## config.mk

```make
export PLATFORM = ihp-sg13g2
export DESIGN_NAME = cmd_queue
export DESIGN_NICKNAME = d
export VERILOG_FILES = /design/src/rtl/cmd_queue.sv
export SDC_FILE = /design/constraint.sdc
export NUM_CORES = 1
export LEC_CHECK = 0
export BUFFER_PORTS_ARGS = -buffer_cell sg13g2_buf_2
export CORE_ASPECT_RATIO = 0.75
export CORE_MARGIN = 24
export CORE_UTILIZATION = 55
export CTS_BUF_LIST = sg13g2_buf_2
export CTS_CLUSTER_SIZE = 4
export DETAILED_ROUTE_END_ITERATION = 8
export PLACE_DENSITY = 0.83
export SYNTH_ARGS = -nofsm -noshare
export SYNTH_HDL_FRONTEND = slang
export SYNTH_SLANG_ARGS = --single-unit
```

## constraint.sdc

```tcl
create_clock -name i_clk -period 4.3 [get_ports i_clk]
set_clock_uncertainty 0.15 [all_clocks]
set_input_delay 0.86 -clock i_clk [delete_from_list [all_inputs] [get_ports i_clk]]
set_output_delay 0.86 -clock i_clk [all_outputs]
set_load 0.1 [all_outputs]
```

## src/rtl/cmd_queue.sv

```systemverilog
// Command FIFO feeding the command issuer: host pushes plus issuer requeues,
// requeue has write priority, head presented first-word-fall-through.
module cmd_queue #(
  parameter int DEPTH = 16,
  parameter int CMD_W = 64
) (
  input  logic                     i_clk,
  input  logic                     i_rst,
  input  logic                     i_host_write,
  input  logic [CMD_W-1:0]         i_host_cmd,
  output logic                     o_host_ready,
  input  logic                     i_write,
  input  logic [CMD_W-1:0]         i_cmd,
  input  logic                     i_read,
  output logic [CMD_W-1:0]         o_cmd,
  output logic                     o_valid,
  input  logic                     i_flush,
  output logic [$clog2(DEPTH):0]   o_count,
  output logic                     o_overflow,
  output logic                     o_underflow
);

  localparam int AW = $clog2(DEPTH);
  localparam int CW = AW + 1;
  localparam logic [CW-1:0] FULL_CNT = CW'(DEPTH);

  logic [CMD_W-1:0] mem [DEPTH];
  logic [AW-1:0]    wp;
  logic [AW-1:0]    rp;
  logic [CW-1:0]    cnt;
  logic             ovf;
  logic             unf;

  logic             empty;
  logic             rd;
  logic             space;
  logic             host_ready;
  logic             wr;
  logic [CMD_W-1:0] wdata;

  // A full queue still has room when the head leaves in the same cycle.
  always_comb begin
    empty      = (cnt == '0);
    rd         = i_read && !empty;
    space      = (cnt != FULL_CNT) || rd;
    host_ready = !i_write && space && !i_flush;
    wr         = !i_flush && ((i_write && space) || (!i_write && i_host_write && host_ready));
    wdata      = i_write ? i_cmd : i_host_cmd;
  end

  always_ff @(posedge i_clk or posedge i_rst) begin
    if (i_rst) begin
      wp  <= '0;
      rp  <= '0;
      cnt <= '0;
      ovf <= 1'b0;
      unf <= 1'b0;
    end else if (i_flush) begin
      wp  <= '0;
      rp  <= '0;
      cnt <= '0;
      ovf <= 1'b0;
      unf <= 1'b0;
    end else begin
      if (wr) wp <= wp + 1'b1;
      if (rd) rp <= rp + 1'b1;
      if (wr && !rd)      cnt <= cnt + 1'b1;
      else if (!wr && rd) cnt <= cnt - 1'b1;
      if (i_write && !space) ovf <= 1'b1;
      if (i_read && empty)   unf <= 1'b1;
    end
  end

  // Storage is data only; it is neither reset nor cleared by flush.
  always_ff @(posedge i_clk) begin
    if (wr) mem[wp] <= wdata;
  end

  assign o_cmd        = mem[rp];
  assign o_valid      = !empty;
  assign o_count      = cnt;
  assign o_overflow   = ovf;
  assign o_underflow  = unf;
  assign o_host_ready = host_ready;

endmodule

```

# ---- After elaboration in Yosys (flattened, before gate mapping)
# Memory sizes are Yosys's and may differ from the RTL's.
# Cells that the tools add are included.
dict set report word_totals {
  elab_cells 50
  reg_bits 15
  in_bits 134
  mem_bits_ro 0
  mem_count 1
  output_inout_bits 73
  latchBits 0
  mem_bits_rw 1024
}
dict set report op_classes {
  eq_ne 1
  div 0
  order_cmp 0
  n_mux 14
  shifts 0
  n_bitwise 0
  addsub 4
  n_mul 0
  reduce_logical 25
}
# name words width rd rd_ports_with_merged_regs write_ports line_no
set mem_list {}
lappend mem_list {mem 16 64 1 0 1 27} ;# logic [CMD_W-1:0] mem [DEPTH];
# cell n
set ops {}
lappend ops {{two-way mux 64 bit} 1}
lappend ops {{two-way mux 4 bit} 4}
lappend ops {{two-way mux 5 bit} 3}
lappend ops {{logical AND 1 bit} 11}
lappend ops {{adder 4 x 1 -> 4 bit, second input constant} 2}
lappend ops {{nonzero test 2 bit} 4}
lappend ops {{logical NOT 1 bit} 6}
lappend ops {{two-way mux 1 bit} 6}
lappend ops {{adder 5 x 1 -> 5 bit, second input constant} 1}
lappend ops {{logical NOT 5 bit} 1}
lappend ops {{!= test 5 bit, second input constant} 1}
lappend ops {{subtractor 5 x 1 -> 5 bit, second input constant} 1}
lappend ops {{nonzero test 3 bit} 1}
lappend ops {{logical OR 1 bit} 2}

# ---- Logic depth before layout (Yosys ltp)
dict set report depth {
  ltp_word 14
  ltp_mapped 10
  ltp_nobuf 4
}

# ---- Least setup slack after synthesis
# OpenSTA, ideal clock, no wires.
dict set report synth_timing {
  path_kind {input port to output port}
  start {input i_read}
  end {output o_host_ready}
  t_arrival_ps 2177
  required_ps 3290
  path_buffers 3
  cell_stages 6
  slack_ps 1113
  path_cell_list {buf_4 > inv_2 > and3_2 > buf_8 > buf_16 > nor3_1}
}
dict set report synth_via {
  elab_chain_cells 4
}
# element line_no
set synth_lines {}
lappend synth_lines {{from (decl)} 14} ;# input logic i_read,
lappend synth_lines {{logical AND 1 bit} 44} ;# rd = i_read && !empty;
lappend synth_lines {{logical OR 1 bit} 45} ;# space = (cnt != FULL_CNT) || rd;
lappend synth_lines {{logical AND 1 bit (2 in a row)} 46} ;# host_ready = !i_write && space && !i_flush;
lappend synth_lines {{to (decl)} 11} ;# output logic o_host_ready,
# No other way between the ends.

# ---- Worst setup path after layout
dict set report layout_timing {
  start {register rp[1]}
  end {output o_cmd[46]}
}
dict set report layout_via {
  elab_chain_cells 1
}
# element line_no
set layout_lines {}
lappend layout_lines {{from (decl)} 29} ;# logic [AW-1:0] rp;
lappend layout_lines {{from (signal assigned)} 66} ;# if (rd) rp <= rp + 1'b1;
lappend layout_lines {{memory read (16 x 64 bit)} --}
lappend layout_lines {{to (decl)} 15} ;# output logic [CMD_W-1:0] o_cmd,
# No other way between the ends.

==> insert_results.sql <==
INSERT INTO impl_metrics (metric_group, metric, value, unit) VALUES
('drt', 'dr.first_iter.drc_count', '1238', ''),
('sta', 'drv_fanout', '1', ''),
('yosys', 'yosys.area.top_type_share', '56.35', '%'),
('final_layout', 'diodes', '0', ''),
('run', 'max-cap-violations', '0', ''),
('final_layout', 'final_cell_mix', '1094 x sg13g2_mux2_1, 1039 x sg13g2_dfrbpq_1, 1024 x sg13g2_tiehi', ''),
('drt', 'routed-via-count', '28648', ''),
('pwr', 'power.ir.vdd_worst', '4.384', 'mV'),
('yosys', 'netlist-cell-type-count', '35', ''),
('pwr', 'cellPowerDensity', '238.0', 'nW/µm²'),
('critical_path', 'slowest_stage', 'sg13g2_buf_1', ''),
('pwr', 'p_sw', '0.005195', 'W'),
('pwr', 'leak', '4474', 'nW'),
('critical_path', 'crit_type', 'flip-flop to primary output', ''),
('sta', 'tightest_slew', '0.8541', 'ns'),
('outcome', 'result_of_the_run', 'finished with violations', ''),
('final_layout', 'area_growth', '10.82', '%'),
('critical_path', 'path_cells', 'buf_1 -> buf_1 -> buf_1 -> buf_1 -> buf_1 -> buf_1 -> mux4_1 -> a22oi_1 -> nand2_1 -> buf_2', ''),
('clock_network', 'cts.clk_slew.worst_paths', '0.06', 'ns'),
('sta', 'period_share', '91.33', '%'),
('critical_path', 'arrival', '2.92', 'ns'),
('clock_network', 'cts.path.max_buffers', '4', ''),
('sta', 'finalMaxSlewViolations', '0', ''),
('global_route', 'grt_antenna_before_repair', '2', ''),
('sta', 'finalHoldViolCount', '0', ''),
('critical_path', 'crit_path_start_kind', 'flip-flop', ''),
('final_layout', 'layout_commonest_cell', 'sg13g2_mux2_1', ''),
('sta', 'totalNegativeSetupSlack', '0', 'ns'),
('sta', 'grt_setup_unrepaired', 'false', ''),
('clock_network', 'cts_htree_levels', '6', ''),
('final_layout', 'fillerInstances', '7557', ''),
('outcome', 'failing_checks', 'max-fanout violations', ''),
('clock_network', 'postCtsSetupRepairBufs', '0', ''),
('critical_path', 'timing.critical_path.to_type', 'primary output', ''),
('clock_network', 'cts.sinks', '1039', ''),
('clock_network', 'tritoncts.num_buffers', '342', ''),
('yosys', 'avgSynthCellArea', '28.90', 'µm²'),
('place', 'io_buffer_count', '206', ''),
('floorplanning', 'design.portCount', '207', ''),
('pwr', 'pwr-share-seq', '63.5', '%'),
('yosys', 'synthesis.area', '90340', 'µm²'),
('floorplanning', 'initial_core_util', '55.56', '%'),
('pwr', 'power', '0.02383', 'W'),
('yosys', 'synthCells', '3126', ''),
('critical_path', 'critPathMostFrequentCell', 'sg13g2_buf_1', ''),
('drt', 'drc_markers', '0', ''),
('drt', 'postRouteWirelength', '165000', 'µm'),
('drt', 'firstDrtPassIters', '5', ''),
('global_route', 'grtUsageTotal', '10.12', '%'),
('global_route', 'wire_length_of_the_first_global_routing_pass', '244000', 'µm'),
('yosys', 'post-synth-top-area-cell', 'sg13g2_dfrbpq_1', ''),
('yosys', 'synthTopCellsByArea', 'sg13g2_dfrbpq_1 56%, sg13g2_mux2_1 22%, sg13g2_mux4_1 11%', ''),
('final_layout', 'design.final.nets', '4917', ''),
('sta', 'maxSlewHeadroom', '65.94', '%'),
('yosys', 'synth.yosys.seq_area_share', '56.35', '%'),
('sta', 'max_freq', '254.6', 'MHz'),
('clock_network', 'holdBufCountCts', '0', ''),
('critical_path', 'cp_top_family', 'buffers and inverters', ''),
('pwr', 'power.clock.fraction', '16.9', '%'),
('pwr', 'power.share.combinational', '19.5', '%'),
('critical_path', 'crit_path_max_incr_delay', '0.27', 'ns'),
('drt', 'vias_per_cell', '5.968', ''),
('place', 'gp_congestion', '0.5049', ''),
('global_route', 'congestion_overflow_gr', '0', ''),
('floorplanning', 'die_w', '516.0', 'µm'),
('clock_network', 'tritoncts', 'built', ''),
('drt', 'antenna_left', '0', ''),
('place', 'dp_hpwl', '122200', 'µm'),
('drt', 'wl_per_cell', '34.38', 'µm'),
('floorplanning', 'num_tap_cells', '0', ''),
('critical_path', 'cp_max_fo', '7', '');
==> logic make-up after synthesis <==
group	count (synthesis)	synth area share, %
muxes	1350	32.77
DFF	1039	56.35
buffers and inverters	374	7.158
and+or+nand+nor	281	2.754
AOI/OAI and AO/OA	77	0.8992
xor gates and xnor gates	4	0.06427
other	1	0.008034
==> state kept, by name (all words and copies together), names as in the netlist <==
name,count
mem,1024
o_count,5
o_overflow,1
o_underflow,1
rp,4
wp,4
==> stage by stage <==
step / utilization [%] / instance area (µm²) / setup slack [ns] / std cells
final: 61.57 / 100100 / 0.3730 / 4800
after global routing: 61.57 / 100100 / 0.007393 / 4800
after CTS: 61.57 / 100100 / 0.1924 / 4800
after detailed placement: 59.56 / 96840 / 1.037 / 4439
after global placement: 59.56 / 96840 / 1.075 / 4439
after floorplan: - / 97760 / 1.113 / 4149
==> layer usage <==
layer | GRT usage, % | wire (µm) | share of wire (%)
Metal4 | 0.1249 | 2616 | 1.6
Metal2 | 23.71 | 85590 | 52
Metal3 | 17.24 | 76780 | 47
Metal5 | 0 | 36 | 0.022
==> power by group through the flow <==
stage          Sequential, W  Clock, W  Combinational, W
2_1_floorplan         0.0152         0           0.00383
3_3_place_gp          0.0153         0           0.00461
3_5_place_dp          0.0153         0           0.00465
4_1_cts               0.0151   0.00398           0.00467
5_1_grt               0.0152   0.00443           0.00491
6_report              0.0151   0.00403           0.00466
==> final timing paths <==
check,from,endpoint,slack [ns],cells after the start
worst min-delay path,o_overflow,o_overflow,0.15,2
worst min register to register,o_overflow,o_overflow,0.15,2
min in group asynchronous,i_rst,o_underflow,0.34,2
worst max register to register,o_count[1],mem[14][31],1.63,8
max in group asynchronous,i_rst,rp[2],3.30,3
worst max-delay path,rp[1],o_cmd[46],0.37,10
==> cells in the mapped netlist <==
| master | count |
|---|---|
| sg13g2_tiehi | 1 |
| sg13g2_nand2b_1 | 4 |
| sg13g2_nand2_2 | 1 |
| sg13g2_nor2_2 | 1 |
| sg13g2_xnor2_1 | 4 |
| sg13g2_buf_4 | 26 |
| sg13g2_nor2b_1 | 10 |
| sg13g2_or3_1 | 6 |
| sg13g2_nor4_2 | 5 |
| sg13g2_nor3_1 | 5 |
| sg13g2_inv_1 | 5 |
| sg13g2_nor2_1 | 147 |
| sg13g2_dfrbpq_1 | 1039 |
| sg13g2_nand4_1 | 2 |
| sg13g2_or4_1 | 1 |
| sg13g2_buf_16 | 75 |
| sg13g2_mux4_1 | 256 |
| sg13g2_buf_1 | 145 |
| sg13g2_a22oi_1 | 62 |
| sg13g2_o21ai_1 | 6 |
| sg13g2_and3_1 | 2 |
| sg13g2_nand2_1 | 35 |
| sg13g2_a21oi_1 | 8 |
| sg13g2_nand3b_1 | 2 |
| sg13g2_buf_8 | 34 |
| sg13g2_nor3_2 | 12 |
| sg13g2_inv_2 | 1 |
| sg13g2_or2_1 | 5 |
| sg13g2_a21o_1 | 1 |
| sg13g2_and2_1 | 2 |
| sg13g2_nor4_1 | 36 |
| sg13g2_nand3_1 | 4 |
| sg13g2_buf_2 | 88 |
| sg13g2_mux2_1 | 1094 |
| sg13g2_and3_2 | 1 |
==> worst reg2reg max path: stages (launching register included) <==
cell and delay (ns):
sg13g2_dfrbpq_1 0.26, sg13g2_nor4_2 0.13, sg13g2_and3_2 0.15, sg13g2_buf_1 0.18
sg13g2_buf_1 0.24, sg13g2_nor3_2 0.64, sg13g2_buf_4 0.37, sg13g2_buf_2 0.22
sg13g2_mux2_1 0.20
==> final cells by class <==
class,instances,area (µm²),share of cell area (%)
Clock buffer,357,3239,3.235
Tie cell,1024,7432,7.424
Inverter,6,34.47,0.03444
Timing Repair Buffer,658,5516,5.510
Clock inverter,4,23.59,0.02356
Sequential cell,1039,50900,50.84
Multi-Input combinational cell,1712,32960,32.93
==> repair_timing <==
| item | in CTS | in global routing |
|---|---|---|
| endpoints found under the hold margin | 0 | 0 |
| setup endpoints to repair | 0 | 5 |
| gates resized for setup | 0 | 2 |
Note: power is estimated with default switching activity, not from simulation.
